<file path="config.mk">
export PLATFORM = asap7
export DESIGN_NAME = fault_test_sequencer
export DESIGN_NICKNAME = d
export VERILOG_FILES = /design/src/rtl/fault_test_sequencer.sv
export SDC_FILE = /design/constraint.sdc
export NUM_CORES = 1
export LEC_CHECK = 0
export BUFFER_PORTS_ARGS = -buffer_cell BUFx4_ASAP7_75t_R
export CAP_MARGIN = 0
export CORE_MARGIN = 1.5
export CORE_UTILIZATION = 40
export CORNER = BC
export DETAILED_ROUTE_END_ITERATION = 12
export HOLD_SLACK_MARGIN = 10.0
export RECOVER_POWER = 25
export SLEW_MARGIN = 20
export SYNTH_ARGS = -nofsm -noshare
export SYNTH_HDL_FRONTEND = slang
export SYNTH_SLANG_ARGS = --single-unit
</file>
<file path="constraint.sdc">
# times in ps, capacitances in fF
create_clock -name clk -period 275 [get_ports clk]
set_input_delay 41.25 -clock clk [delete_from_list [all_inputs] [get_ports clk]]
set_output_delay 41.25 -clock clk [all_outputs]
set_load 10 [all_outputs]
</file>
<file path="src/rtl/fault_test_sequencer.sv">
// rtl/fault_test_sequencer.sv - exhaustive good/faulty UUT sweep controller
module fault_test_sequencer #(
  parameter int NIN    = 4,
  parameter int SETTLE = 1
) (
  input  logic           clk,
  input  logic           rst_n,
  input  logic           start,
  input  logic           stop_on_first,
  output logic [NIN-1:0] vec_out,
  input  logic           y_good,
  input  logic           y_fault,
  output logic           busy,
  output logic           done,
  output logic           detected,
  output logic [NIN-1:0] first_vec,
  output logic [NIN:0]   det_count
);

  typedef enum logic [1:0] {
    IDLE    = 2'd0,
    APPLY   = 2'd1,
    COMPARE = 2'd2,
    DONE    = 2'd3
  } state_t;

  localparam logic [3:0]     SETTLE_LOAD = 4'(SETTLE - 1);
  localparam logic [NIN-1:0] VEC_LAST    = '1;
  localparam logic [NIN-1:0] VEC_ONE     = NIN'(1);
  localparam logic [NIN:0]   CNT_ONE     = (NIN + 1)'(1);

  state_t     state;
  state_t     state_nxt;
  logic [3:0] settle_cnt;
  logic       stop_lat;
  logic       mismatch;
  logic       sweep_end;

  // UUT outputs only matter in COMPARE; the sweep ends at all-ones or on an early stop
  assign mismatch  = y_good ^ y_fault;
  assign sweep_end = (vec_out == VEC_LAST) || (mismatch && stop_lat);

  // State register
  always_ff @(posedge clk) begin
    if (!rst_n) begin
      state <= IDLE;
    end else begin
      state <= state_nxt;
    end
  end

  // Next-state logic
  always_comb begin
    state_nxt = state;
    case (state)
      IDLE:    if (start) state_nxt = APPLY;
      APPLY:   if (settle_cnt == 4'd0) state_nxt = COMPARE;
      COMPARE: state_nxt = sweep_end ? DONE : APPLY;
      DONE:    state_nxt = IDLE;
      default: state_nxt = IDLE;
    endcase
  end

  // Status outputs decoded purely from the state flops, so no input reaches them
  always_comb begin
    busy = 1'b0;
    done = 1'b0;
    case (state)
      IDLE:    busy = 1'b0;
      APPLY:   busy = 1'b1;
      COMPARE: busy = 1'b1;
      DONE: begin
        busy = 1'b1;
        done = 1'b1;
      end
      default: busy = 1'b0;
    endcase
  end

  // Vector stepping, settle timing and result accumulation
  always_ff @(posedge clk) begin
    if (!rst_n) begin
      vec_out    <= '0;
      settle_cnt <= 4'd0;
      stop_lat   <= 1'b0;
      detected   <= 1'b0;
      first_vec  <= '0;
      det_count  <= '0;
    end else begin
      case (state)
        IDLE: begin
          if (start) begin
            vec_out    <= '0;
            det_count  <= '0;
            detected   <= 1'b0;
            first_vec  <= '0;
            stop_lat   <= stop_on_first;
            settle_cnt <= SETTLE_LOAD;
          end
        end
        APPLY: begin
          if (settle_cnt != 4'd0) settle_cnt <= settle_cnt - 4'd1;
        end
        COMPARE: begin
          if (mismatch) begin
            det_count <= det_count + CNT_ONE;
            if (!detected) begin
              detected  <= 1'b1;
              first_vec <= vec_out;
            end
          end
          if (!sweep_end) begin
            vec_out    <= vec_out + VEC_ONE;
            settle_cnt <= SETTLE_LOAD;
          end
        end
        default: begin
        end
      endcase
    end
  end

endmodule

</file>
==> metrics.txt, run 1 <==
# TYPE chip_impl_metric gauge
chip_impl_info{name="outcome",value="completed"} 1
chip_impl_info{name="tritoncts_clock_tree",value="done"} 1
chip_impl_metric{name="min_period",unit="ps"} 220
chip_impl_metric{name="postCtsSetupRepairBufs",unit=""} 0
chip_impl_metric{name="ctsHtreeMaxLevel",unit=""} 1
chip_impl_metric{name="synthesis.instances",unit=""} 133
chip_impl_metric{name="buffer_ports.inserted",unit=""} 21
chip_impl_metric{name="maximum_number_of_pins_on_one_net_before_global_route_repair",unit=""} 19
chip_impl_metric{name="numClockSinks",unit=""} 21
chip_impl_metric{name="total_wirelength",unit="um"} 305
chip_impl_metric{name="final_nets",unit=""} 160
chip_impl_metric{name="setup_viol",unit=""} 0
chip_impl_metric{name="grt.overflow.total",unit=""} 0
chip_impl_metric{name="power.density_cell_area",unit="nW/um2"} 13000
chip_impl_metric{name="numPlacedInstances",unit=""} 195
chip_impl_metric{name="routabilityCongestion",unit=""} 0.468
chip_impl_metric{name="wl_m3",unit="um"} 146
chip_impl_metric{name="syn_area_per_cell",unit="um2"} 0.125
chip_impl_metric{name="rows",unit=""} 23
chip_impl_metric{name="timing.final.max_slew_violations",unit=""} 0
chip_impl_info{name="worst-setup-path-type",value="reg2reg"} 1
chip_impl_metric{name="die_width",unit="um"} 9.45
chip_impl_metric{name="tritoncts.num_buffers",unit=""} 3
chip_impl_info{name="rsz0062_at_grt",value="no"} 1
chip_impl_metric{name="fmax",unit="MHz"} 4540
chip_impl_metric{name="global_route_wire_length_before_repair",unit="um"} 514
chip_impl_metric{name="worst_pin_slew",unit="ps"} 54.2
chip_impl_metric{name="io_pins",unit=""} 22
chip_impl_metric{name="final.setup.tns",unit="ps"} 0
chip_impl_metric{name="areaGrowthSynthToFinish",unit="%"} 19.2
chip_impl_metric{name="cts.hold.buffers_added",unit=""} 0
chip_impl_metric{name="max_cap_violations",unit=""} 0
chip_impl_info{name="setup.worst_path.end_class",value="flop"} 1
chip_impl_metric{name="register_clock_pin_slew_on_the_reported_worst_setup_and_hold_paths",unit="ps"} 29
chip_impl_metric{name="die_footprint",unit="um2"} 89.3
chip_impl_metric{name="synth-simple-area-share",unit="%"} 26.7
chip_impl_metric{name="worst-endpoint-required",unit="ps"} 306
chip_impl_info{name="largest_family_of_logic_cells_by_synthesized_area",value="simple AND/OR/NAND/NOR gates"} 1
chip_impl_metric{name="finalCritPeriodShare",unit="%"} 80.1
chip_impl_metric{name="clk_latency",unit="ps"} 36
chip_impl_metric{name="synthAdderAreaFrac",unit="%"} 0
chip_impl_metric{name="global_route.usage.total",unit="%"} 4.45
chip_impl_info{name="top_area_cells_in_the_synthesized_netlist",value="DFFHQNx1_ASAP7_75t_R (37%), OA21x2_ASAP7_75t_R (6.1%), AND3x1_ASAP7_75t_R (5.8%)"} 1
chip_impl_info{name="yosys_most_used_dff",value="DFFHQNx1_ASAP7_75t_R"} 1
chip_impl_metric{name="skew",unit="ps"} 3.36
chip_impl_metric{name="final-instance-count-excl-fill",unit=""} 199
chip_impl_metric{name="vdd.ir_drop.worst",unit="V"} 0.00335
chip_impl_metric{name="synth_compound_area_share",unit="%"} 24.6
chip_impl_metric{name="netlist.area_leader.share",unit="%"} 36.8
chip_impl_metric{name="worst-path-max-fanout",unit=""} 9
chip_impl_metric{name="core-area",unit="um2"} 39.9
chip_impl_metric{name="routedWlPerCell",unit="um"} 1.53
chip_impl_metric{name="postSynth.asyncResetShare",unit="%"} 0
chip_impl_metric{name="initial_utilization",unit="%"} 41.7
chip_impl_metric{name="post_drt_via_cell_ratio",unit=""} 5.94
chip_impl_info{name="timing.critical_path.from_type",value="flop"} 1
chip_impl_metric{name="synthDistinctLibCells",unit=""} 29
chip_impl_metric{name="critPathArrivalTime",unit="ps"} 251
chip_impl_metric{name="post_syn_area",unit="um2"} 16.6
chip_impl_info{name="crit_family",value="compound AO/OA/AOI/OAI gates"} 1
chip_impl_metric{name="overall_via_count_from_detail_route",unit=""} 1183
chip_impl_info{name="synth_top_area_cell",value="DFFHQNx1_ASAP7_75t_R"} 1
chip_impl_metric{name="drcViolationCount",unit=""} 0
chip_impl_info{name="cp_slowest_cell",value="DFFHQNx1_ASAP7_75t_R"} 1
chip_impl_metric{name="drt_iter0_markers",unit=""} 37
chip_impl_metric{name="postCtsResizedCells",unit=""} 0
chip_impl_metric{name="timing.critical_path.slowest_cell_delay",unit="ps"} 62
chip_impl_metric{name="hold_viol_final",unit=""} 0
chip_impl_metric{name="ys.warnings.count",unit=""} 1
chip_impl_metric{name="critical_path_buf_inv_count",unit=""} 1
chip_impl_metric{name="final_layout_size_suffix_gt1_share",unit="%"} 34.0
chip_impl_metric{name="ant_nets",unit=""} 0
chip_impl_info{name="clock-root-buffer",value="BUFx2_ASAP7_75t_R"} 1
chip_impl_info{name="path_cells",value="INVx1, AOI211x1, OA211x2, AND5x1, OA31x2"} 1
chip_impl_metric{name="m2Wirelength",unit="um"} 131
chip_impl_info{name="hold_class",value="in2reg"} 1
chip_impl_metric{name="sequential_to_total_area_share_from_yosys_stat",unit="%"} 36.8
chip_impl_metric{name="firstDrtPassIters",unit=""} 4
chip_impl_info{name="commonest_cells_after_routing_fill_and_taps_aside",value="INVx1_ASAP7_75t_R (21), DFFHQNx1_ASAP7_75t_R (21), BUFx4_ASAP7_75t_R (17)"} 1
chip_impl_metric{name="place.detailed.hpwl",unit="um"} 239
chip_impl_metric{name="die_ht",unit="um"} 9.45
chip_impl_metric{name="synth-xor-area-share",unit="%"} 2.02
chip_impl_metric{name="synth.net_count",unit=""} 139
chip_impl_metric{name="antenna_cells_inserted",unit=""} 0
chip_impl_metric{name="max-slew-margin-rel",unit="%"} 83.1
chip_impl_metric{name="timing.reg2reg.setup_slack",unit="ps"} 55
chip_impl_metric{name="dr_wl_m4",unit="um"} 11
chip_impl_metric{name="static_leakage",unit="nW"} 12.1
chip_impl_metric{name="first_global_vias",unit=""} 1142
chip_impl_metric{name="ys_ff_latch",unit=""} 21
chip_impl_metric{name="clockBufferDepth",unit=""} 2
## per-layer routing
metal / part of all wire (%) / GRT usage [%] / up-vias
M5: 4.6 / 1.76 / 0
M7: 0 / 0 / -
M1: - / - / 493
M3: 48 / 8.92 / 37
M2: 43 / 9.56 / 637
M6: 0 / 0 / 0
M4: 3.6 / 1.33 / 16
## Yosys cell counts (3+ instances only)
| cell | count |
|---|---|
| OA211x2_ASAP7_75t_R | 5 |
| AND2x2_ASAP7_75t_R | 4 |
| DFFHQNx1_ASAP7_75t_R | 21 |
| OR4x1_ASAP7_75t_R | 3 |
| OAI21x1_ASAP7_75t_R | 5 |
| BUFx6f_ASAP7_75t_R | 3 |
| NOR2x1_ASAP7_75t_R | 9 |
| OA21x2_ASAP7_75t_R | 10 |
| INVx1_ASAP7_75t_R | 20 |
| AO21x1_ASAP7_75t_R | 6 |
| AND3x1_ASAP7_75t_R | 11 |
| AOI21x1_ASAP7_75t_R | 3 |
| NAND2x1_ASAP7_75t_R | 7 |
| OR3x1_ASAP7_75t_R | 6 |
## path summary, 6_finish.rpt
| check | start | end | cells after the start |
|---|---|---|---|
| min | stop_on_first | stop_lat$_SDFFE_PN0P_ | 2 |
| min reg2reg | settle_cnt[3]$_SDFFE_PN0P_ | settle_cnt[3]$_SDFFE_PN0P_ | 2 |
| max | state[1]$_SDFFE_PN0P_ | settle_cnt[2]$_SDFFE_PN0P_ | 5 |
| max reg2reg | state[1]$_SDFFE_PN0P_ | settle_cnt[2]$_SDFFE_PN0P_ | 5 |
## state kept, by name, summed over array words and instances, names as in the netlist
register    count
stop_lat        1
state           2
detected        1
settle_cnt      4
det_count       5
vec_out         4
first_vec       4
## cells by family (layout without fill, tap and decap cells)
| logic type | Yosys count | after routing |
|---|---|---|
| AOI/OAI and AO/OA | 35 | 35 |
| xor gates and xnor gates | 2 | 2 |
| buffers and inverters | 27 | 47 |
| DFF | 21 | 21 |
| and+or+nand+nor | 48 | 48 |
## report_power, final
group	switching (W)	internal [W]	total, W
Sequential	0.00000489	0.000120	0.000125
Clock	0.0000380	0.0000395	0.0000775
Combinational	0.0000332	0.0000218	0.0000550
## through the flow
| stage | area, um2 | setup slack [ps] | hold WS (ps) | util, % | power (W) |
|---|---|---|---|---|---|
| floorplan | 16.6 | 84.3 | 42.3 | - | 0.000179 |
| global placement | 19.5 | 69.6 | 44.3 | 48.9 | 0.000185 |
| detailed placement | 19.5 | 65.6 | 44.4 | 48.9 | 0.000186 |
| CTS | 20.0 | 68.5 | 28.2 | 50.0 | 0.000260 |
| global route | 19.8 | 47.6 | 26.4 | 49.7 | 0.000266 |
| finish | 19.8 | 54.7 | 28.5 | 49.7 | 0.000258 |
## area by class of cell
| class | instances | area, um2 |
|---|---|---|
| fill | 217 | 20.1 |
| multi-input combinational | 85 | 8.88 |
| sequential | 21 | 6.12 |
| timing repair buffer | 22 | 2.11 |
| tap | 46 | 1.34 |
| inverter | 21 | 0.919 |
| clock buffer | 4 | 0.452 |
No activity file was read; power rests on OpenSTA's default activity.
==> inputs of run 2 (changes only) <==
clock period = 190 ps   (was 275 ps; I/O delays follow)
==> run 2 against run 1 <==
Compared with the run above:
- first-iteration DRC count decreased by 78%
- via count rose by 3.0%
- non-clock buffer count increased by 12
- critical path depth up 1
- wire length up 4.9%
- fmax grew 24%
- worst hold slack lost 11 ps
- clock skew is 0.11 ps lower
- worst setup slack worse by 43 ps
- sequential power increased by 42%
- critical path type unchanged
==> metrics.txt, run 2 (same netlist as run 1, synthesis figures left out) <==
# TYPE chip_impl_metric gauge
chip_impl_metric{name="setup_viol",unit=""} 0
chip_impl_metric{name="routabilityCongestion",unit=""} 0.473
chip_impl_metric{name="vdd.ir_drop.worst",unit="V"} 0.00461
chip_impl_metric{name="maximum_number_of_pins_on_one_net_before_global_route_repair",unit=""} 19
chip_impl_info{name="startpoint_of_the_worst_setup_timing_path",value="state[1]$_SDFFE_PN0P_"} 1
chip_impl_metric{name="power.share.switching",unit="%"} 31.5
chip_impl_info{name="timing.critical_path.from_type",value="flop"} 1
chip_impl_metric{name="critPathArrivalTime",unit="ps"} 206
chip_impl_metric{name="die_footprint",unit="um2"} 89.3
chip_impl_metric{name="initial_utilization",unit="%"} 41.7
chip_impl_metric{name="worst-path-max-fanout",unit=""} 8
chip_impl_metric{name="drt_iter0_markers",unit=""} 8
chip_impl_info{name="mostFrequentLayoutCell",value="DFFHQNx1_ASAP7_75t_R"} 1
chip_impl_metric{name="largest_reg_flops",unit=""} 5
chip_impl_metric{name="cts.hold.buffers_added",unit=""} 0
chip_impl_metric{name="skew",unit="ps"} 3.25
chip_impl_metric{name="firstDrtPassIters",unit=""} 2
chip_impl_info{name="commonest_cells_after_routing_fill_and_taps_aside",value="DFFHQNx1_ASAP7_75t_R (21), INVx1_ASAP7_75t_R (20), BUFx4_ASAP7_75t_R (17)"} 1
chip_impl_metric{name="drcViolationCount",unit=""} 0
chip_impl_metric{name="overall_via_count_from_detail_route",unit=""} 1218
chip_impl_metric{name="postCtsSetupRepairBufs",unit=""} 0
chip_impl_info{name="top_layer_used",value="M5"} 1
chip_impl_metric{name="io_pins",unit=""} 22
chip_impl_metric{name="m2Wirelength",unit="um"} 137
chip_impl_info{name="outcome",value="completed"} 1
chip_impl_metric{name="areaGrowthSynthToFinish",unit="%"} 25.0
chip_impl_metric{name="numPlacedInstances",unit=""} 207
chip_impl_info{name="largest_register",value="det_count"} 1
chip_impl_metric{name="total_wirelength",unit="um"} 320
chip_impl_metric{name="tritoncts.num_buffers",unit=""} 3
chip_impl_metric{name="final.setup.tns",unit="ps"} 0
chip_impl_metric{name="pwr-share-comb",unit="%"} 25.5
chip_impl_info{name="worst-setup-path-type",value="reg2reg"} 1
chip_impl_metric{name="switching_power",unit="W"} 0.000110
chip_impl_metric{name="global_route.usage.total",unit="%"} 4.61
chip_impl_metric{name="clockPowerShare",unit="%"} 23.3
chip_impl_metric{name="place.detailed.hpwl",unit="um"} 258
chip_impl_metric{name="dr_wl_m4",unit="um"} 9
chip_impl_metric{name="intPower",unit="W"} 0.000239
chip_impl_metric{name="max_cap_violations",unit=""} 0
chip_impl_metric{name="rows",unit=""} 23
chip_impl_info{name="rsz0062_at_grt",value="no"} 1
chip_impl_metric{name="static_leakage",unit="nW"} 13.6
chip_impl_metric{name="finalCritPeriodShare",unit="%"} 93.7
chip_impl_metric{name="clockBufferDepth",unit=""} 2
chip_impl_metric{name="post_drt_via_cell_ratio",unit=""} 5.77
chip_impl_metric{name="die_width",unit="um"} 9.45
chip_impl_metric{name="timing.final.max_slew_violations",unit=""} 0
chip_impl_metric{name="final_layout_size_suffix_gt1_share",unit="%"} 39.4
chip_impl_metric{name="wl_m3",unit="um"} 162
chip_impl_metric{name="grt.overflow.total",unit=""} 0
chip_impl_info{name="tritoncts_clock_tree",value="done"} 1
chip_impl_metric{name="final_nets",unit=""} 172
chip_impl_info{name="clock-root-buffer",value="BUFx2_ASAP7_75t_R"} 1
chip_impl_metric{name="buffer_ports.inserted",unit=""} 21
chip_impl_metric{name="fmax",unit="MHz"} 5610
chip_impl_metric{name="power.density_cell_area",unit="nW/um2"} 16800
chip_impl_metric{name="worst_pin_slew",unit="ps"} 54.9
chip_impl_metric{name="ctsHtreeMaxLevel",unit=""} 1
chip_impl_metric{name="numClockSinks",unit=""} 21
chip_impl_metric{name="first_global_vias",unit=""} 1191
chip_impl_metric{name="ant_nets",unit=""} 0
chip_impl_metric{name="final-instance-count-excl-fill",unit=""} 211
chip_impl_metric{name="global_route_wire_length_before_repair",unit="um"} 534
chip_impl_metric{name="die_ht",unit="um"} 9.45
chip_impl_info{name="setup.worst_path.end_class",value="flop"} 1
chip_impl_metric{name="min_period",unit="ps"} 178
chip_impl_metric{name="layout.filler_cells",unit=""} 222
chip_impl_metric{name="share_seq_of_total_power",unit="%"} 51.1
chip_impl_metric{name="routedWlPerCell",unit="um"} 1.52
chip_impl_metric{name="antenna_cells_inserted",unit=""} 0
chip_impl_metric{name="register_clock_pin_slew_on_the_reported_worst_setup_and_hold_paths",unit="ps"} 26
chip_impl_metric{name="max-slew-margin-rel",unit="%"} 82.9
chip_impl_info{name="timing.hold.worst.start",value="stop_on_first"} 1
chip_impl_metric{name="hold_viol_final",unit=""} 0
chip_impl_metric{name="postCtsResizedCells",unit=""} 0
chip_impl_metric{name="worst-endpoint-required",unit="ps"} 218
chip_impl_info{name="hold_class",value="in2reg"} 1
chip_impl_metric{name="core-area",unit="um2"} 39.9
chip_impl_metric{name="clk_latency",unit="ps"} 35
chip_impl_info{name="timing.rr.start",value="state[1]$_SDFFE_PN0P_"} 1
## run 2: changes by cell type in the layout (fill, tap and decap cells not counted), sizes merged
cell / previous run / this run
BUF: 26 / 38
## run 2: routing by layer
metal / vias up / GRT usage, %
M3: 30 / 9.84
M5: 0 / 1.43
M2: 653 / 9.67
M4: 17 / 1.29
M1: 518 / -
M7: - / 0
M6: 0 / 0
## run 2: final cells by class
| type | count | area (um2) | share of cell area, % |
|---|---|---|---|
| multi-input cells | 85 | 8.88 | 42.7 |
| flip-flops and latches | 21 | 6.12 | 29.5 |
| repair buffers | 34 | 3.21 | 15.4 |
| well taps | 46 | 1.34 | 6.45 |
| inverters | 21 | 0.948 | 4.56 |
| clock buffers | 4 | 0.292 | 1.40 |
## run 2: final timing paths
path | slack [ps] | cells past startpoint | end
setup / recovery | 12 | 6 | vec_out[3]$_SDFFE_PN0P_
hold / removal | 17 | 2 | stop_lat$_SDFFE_PN0P_
setup reg to reg | 12 | 6 | vec_out[3]$_SDFFE_PN0P_
hold reg to reg | 44 | 2 | settle_cnt[3]$_SDFFE_PN0P_
## run 2: power groups by stage
stage	Clock [W]	Sequential [W]	Combinational [W]
2_1_floorplan	0	0.000185	0.0000734
3_3_place_gp	0	0.000185	0.0000900
3_5_place_dp	0	0.000185	0.0000908
4_1_cts	0.0000814	0.000179	0.0000910
5_1_grt	0.0000867	0.000179	0.0000932
6_report	0.0000814	0.000178	0.0000891
## run 2: through the flow
step / power, W / instance area, um2 / setup WS [ps] / hold slack [ps] / util (%)
after floorplan: 0.000259 / 16.7 / 0.320 / 39.6 / -
after global placement: 0.000275 / 20.6 / 9.52 / 44.0 / 51.7
after detailed placement: 0.000276 / 20.6 / 8.13 / 43.4 / 51.7
after CTS: 0.000351 / 20.9 / 11.2 / 17.0 / 52.4
after global routing: 0.000359 / 20.8 / 5.43 / 15.4 / 52.1
final: 0.000349 / 20.8 / 11.9 / 17.2 / 52.1
## run 2: critical path: stages (launching register included)
cell	delay, ps
DFFHQNx1_ASAP7_75t_R	48
BUFx3_ASAP7_75t_R	22
OR4x1_ASAP7_75t_R	16
BUFx3_ASAP7_75t_R	14
AND3x1_ASAP7_75t_R	32
AND3x1_ASAP7_75t_R	20
OA211x2_ASAP7_75t_R	19
==> inputs of run 3 (changes only) <==
--- a/config.mk
+++ b/config.mk
@@ -10,3 +10,3 @@
 export CORE_MARGIN = 1.5
-export CORE_UTILIZATION = 40
+export CORE_UTILIZATION = 37
 export CORNER = BC
==> constraint.sdc (replaced) <==
# times in ps, capacitances in fF
create_clock -name clk -period 190 [get_ports clk]
set_input_delay 19 -clock clk [delete_from_list [all_inputs] [get_ports clk]]
set_output_delay 19 -clock clk [all_outputs]
set_load 10 [all_outputs]
==> run 3 against run 2 <==
Compared with the run above:
- core utilization decreased by 3.2 points
- critical path depth is 1 lower
- highest routed layer unchanged
- sequential share of layout area decreased by 0.39 points
- clock-buffer cell count stayed put
- critical path type unchanged
- total power up 0.47%
==> metrics.txt, run 3 (same netlist as run 1, synthesis figures left out) <==
# TYPE chip_impl_metric gauge
chip_impl_info{name="largest_register",value="det_count"} 1
chip_impl_metric{name="final_layout_size_suffix_gt1_share",unit="%"} 40.8
chip_impl_metric{name="postCtsResizedCells",unit=""} 0
chip_impl_info{name="outcome",value="completed"} 1
chip_impl_metric{name="min_period",unit="ps"} 184
chip_impl_metric{name="max_cap_violations",unit=""} 0
chip_impl_metric{name="static_leakage",unit="nW"} 13.8
chip_impl_metric{name="rr_worst_depth",unit=""} 5
chip_impl_metric{name="routabilityCongestion",unit=""} 0.487
chip_impl_metric{name="drcViolationCount",unit=""} 0
chip_impl_metric{name="rows",unit=""} 24
chip_impl_metric{name="global_route_wire_length_before_repair",unit="um"} 530
chip_impl_metric{name="place.detailed.hpwl",unit="um"} 252
chip_impl_metric{name="final_nets",unit=""} 176
chip_impl_info{name="rsz0062_at_grt",value="no"} 1
chip_impl_metric{name="worst-endpoint-required",unit="ps"} 218
chip_impl_metric{name="critPathArrivalTime",unit="ps"} 211
chip_impl_metric{name="timing.critical_path.slowest_cell_delay",unit="ps"} 45
chip_impl_metric{name="finalCritPeriodShare",unit="%"} 96.7
chip_impl_metric{name="power.density_cell_area",unit="nW/um2"} 16600
chip_impl_info{name="hold_class",value="in2reg"} 1
chip_impl_info{name="timing.critical_path.from_type",value="flop"} 1
chip_impl_metric{name="max-slew-margin-rel",unit="%"} 82.8
chip_impl_metric{name="routedWlPerCell",unit="um"} 1.43
chip_impl_metric{name="drt_iter0_markers",unit=""} 11
chip_impl_metric{name="cts.hold.buffers_added",unit=""} 2
chip_impl_metric{name="register_clock_pin_slew_on_the_reported_worst_setup_and_hold_paths",unit="ps"} 28
chip_impl_metric{name="firstDrtPassIters",unit=""} 2
chip_impl_metric{name="power",unit="W"} 0.000351
chip_impl_metric{name="vdd.ir_drop.worst",unit="V"} 0.00327
chip_impl_metric{name="intPower",unit="W"} 0.000240
chip_impl_metric{name="final_cell_area",unit="um2"} 21.1
chip_impl_metric{name="fmax",unit="MHz"} 5440
chip_impl_info{name="cp_slowest_cell",value="DFFHQNx1_ASAP7_75t_R"} 1
chip_impl_metric{name="skew",unit="ps"} 2.97
chip_impl_metric{name="overall_via_count_from_detail_route",unit=""} 1221
chip_impl_metric{name="clockPowerShare",unit="%"} 23.3
chip_impl_metric{name="clockBufferDepth",unit=""} 2
chip_impl_metric{name="first_global_vias",unit=""} 1152
chip_impl_metric{name="power.share.switching",unit="%"} 31.5
chip_impl_info{name="mostFrequentLayoutCell",value="DFFHQNx1_ASAP7_75t_R"} 1
chip_impl_metric{name="numClockSinks",unit=""} 21
chip_impl_metric{name="die_ht",unit="um"} 9.71
chip_impl_metric{name="largest_reg_flops",unit=""} 5
chip_impl_metric{name="maximum_number_of_pins_on_one_net_before_global_route_repair",unit=""} 19
chip_impl_metric{name="worst_pin_slew",unit="ps"} 55.0
chip_impl_metric{name="initial_utilization",unit="%"} 38.7
chip_impl_metric{name="grt.overflow.total",unit=""} 0
chip_impl_info{name="path_cells",value="BUFx2, OA21x2, OA211x2, AND5x1, OA31x2"} 1
chip_impl_metric{name="hold_path_depth",unit=""} 3
chip_impl_info{name="tritoncts_clock_tree",value="done"} 1
chip_impl_metric{name="worst-path-max-fanout",unit=""} 7
chip_impl_metric{name="switching_power",unit="W"} 0.000110
chip_impl_metric{name="postCtsSetupRepairBufs",unit=""} 0
chip_impl_metric{name="setup_viol",unit=""} 0
chip_impl_metric{name="antenna_cells_inserted",unit=""} 0
chip_impl_info{name="clock-root-buffer",value="BUFx2_ASAP7_75t_R"} 1
chip_impl_info{name="worst-setup-path-type",value="reg2reg"} 1
chip_impl_metric{name="layout.filler_cells",unit=""} 232
chip_impl_metric{name="core-area",unit="um2"} 43.0
chip_impl_metric{name="post_drt_via_cell_ratio",unit=""} 5.63
chip_impl_metric{name="total_wirelength",unit="um"} 311
chip_impl_metric{name="postLayoutSetupSlackWorst",unit="ps"} 6.29
chip_impl_metric{name="dpl_cell_area",unit="um2"} 20.9
chip_impl_metric{name="die_footprint",unit="um2"} 94.2
chip_impl_info{name="commonest_cells_after_routing_fill_and_taps_aside",value="DFFHQNx1_ASAP7_75t_R (21), INVx1_ASAP7_75t_R (20), BUFx4_ASAP7_75t_R (16)"} 1
chip_impl_info{name="setup.worst_path.end_class",value="flop"} 1
chip_impl_metric{name="ctsHtreeMaxLevel",unit=""} 1
chip_impl_metric{name="die_width",unit="um"} 9.71
chip_impl_metric{name="final.setup.tns",unit="ps"} 0
chip_impl_metric{name="clk_latency",unit="ps"} 35
chip_impl_metric{name="io_pins",unit=""} 22
chip_impl_metric{name="pre_cts_slack",unit="ps"} 5.30
chip_impl_metric{name="buffer_ports.inserted",unit=""} 21
chip_impl_metric{name="share_seq_of_total_power",unit="%"} 51.0
chip_impl_metric{name="tritoncts.num_buffers",unit=""} 3
chip_impl_metric{name="areaGrowthSynthToFinish",unit="%"} 26.6
chip_impl_metric{name="timing.final.max_slew_violations",unit=""} 0
chip_impl_metric{name="global_route.usage.total",unit="%"} 4.23
chip_impl_metric{name="hold_viol_final",unit=""} 0
chip_impl_metric{name="ant_nets",unit=""} 0
chip_impl_metric{name="pwr-share-comb",unit="%"} 25.8
[run 3: changes by cell type in the layout (fill, tap and decap cells not counted)]
cell,delta
BUFx2_ASAP7_75t_R,+4
BUFx3_ASAP7_75t_R,+2
BUFx4_ASAP7_75t_R,-1
BUFx6f_ASAP7_75t_R,-1
[run 3: final timing paths]
kind                                endpoint                        from  slack (ps)
setup / recovery  settle_cnt[2]$_SDFFE_PN0P_       state[0]$_SDFFE_PN0P_           6
hold / removal         stop_lat$_SDFFE_PN0P_               stop_on_first          20
setup reg to reg  settle_cnt[2]$_SDFFE_PN0P_       state[0]$_SDFFE_PN0P_           6
hold reg to reg   settle_cnt[3]$_SDFFE_PN0P_  settle_cnt[3]$_SDFFE_PN0P_          45
[run 3: area by class of cell]
cell class	instances	area (um2)	share of cell area, %
multi-input combinational	85	8.88	42.1
sequential	21	6.12	29.1
timing repair buffer	38	3.43	16.3
tap	48	1.40	6.64
inverter	21	0.948	4.50
clock buffer	4	0.292	1.38
[run 3: metal layers]
metal	wire (um)	part of all wire, %	global-route usage [%]	vias to the layer above
M2	135	43	9.62	631
M7	0	0	0	-
M1	-	-	-	525
M3	150	48	8.36	50
M6	0	0	0	0
M5	7	2.3	1.17	0
M4	17	5.5	1.26	15
[run 3: critical path: cells and delay by family (launching register included)]
kind	cells	cell delay (ps)
compound gates	3	72
flops	1	45
simple gates	1	33
buf+inv	1	24
[run 3: metrics by stage]
step                instances  hold slack (ps)  utilization, %
global route              217             18.4            48.9
floorplan                 133             30.1               -
detailed placement        211             43.6            48.5
finish                    217             20.3            48.9
CTS                       217             19.8            49.5
global placement          211             43.7            48.5
[run 3: power groups by stage]
| stage | Clock, W | Combinational (W) | Sequential, W |
|---|---|---|---|
| final | 0.0000815 | 0.0000903 | 0.000179 |
| after global routing | 0.0000871 | 0.0000945 | 0.000179 |
| after CTS | 0.0000821 | 0.0000930 | 0.000179 |
| after detailed placement | 0 | 0.0000919 | 0.000186 |
| after global placement | 0 | 0.0000913 | 0.000186 |
| after floorplan | 0 | 0.0000734 | 0.000185 |
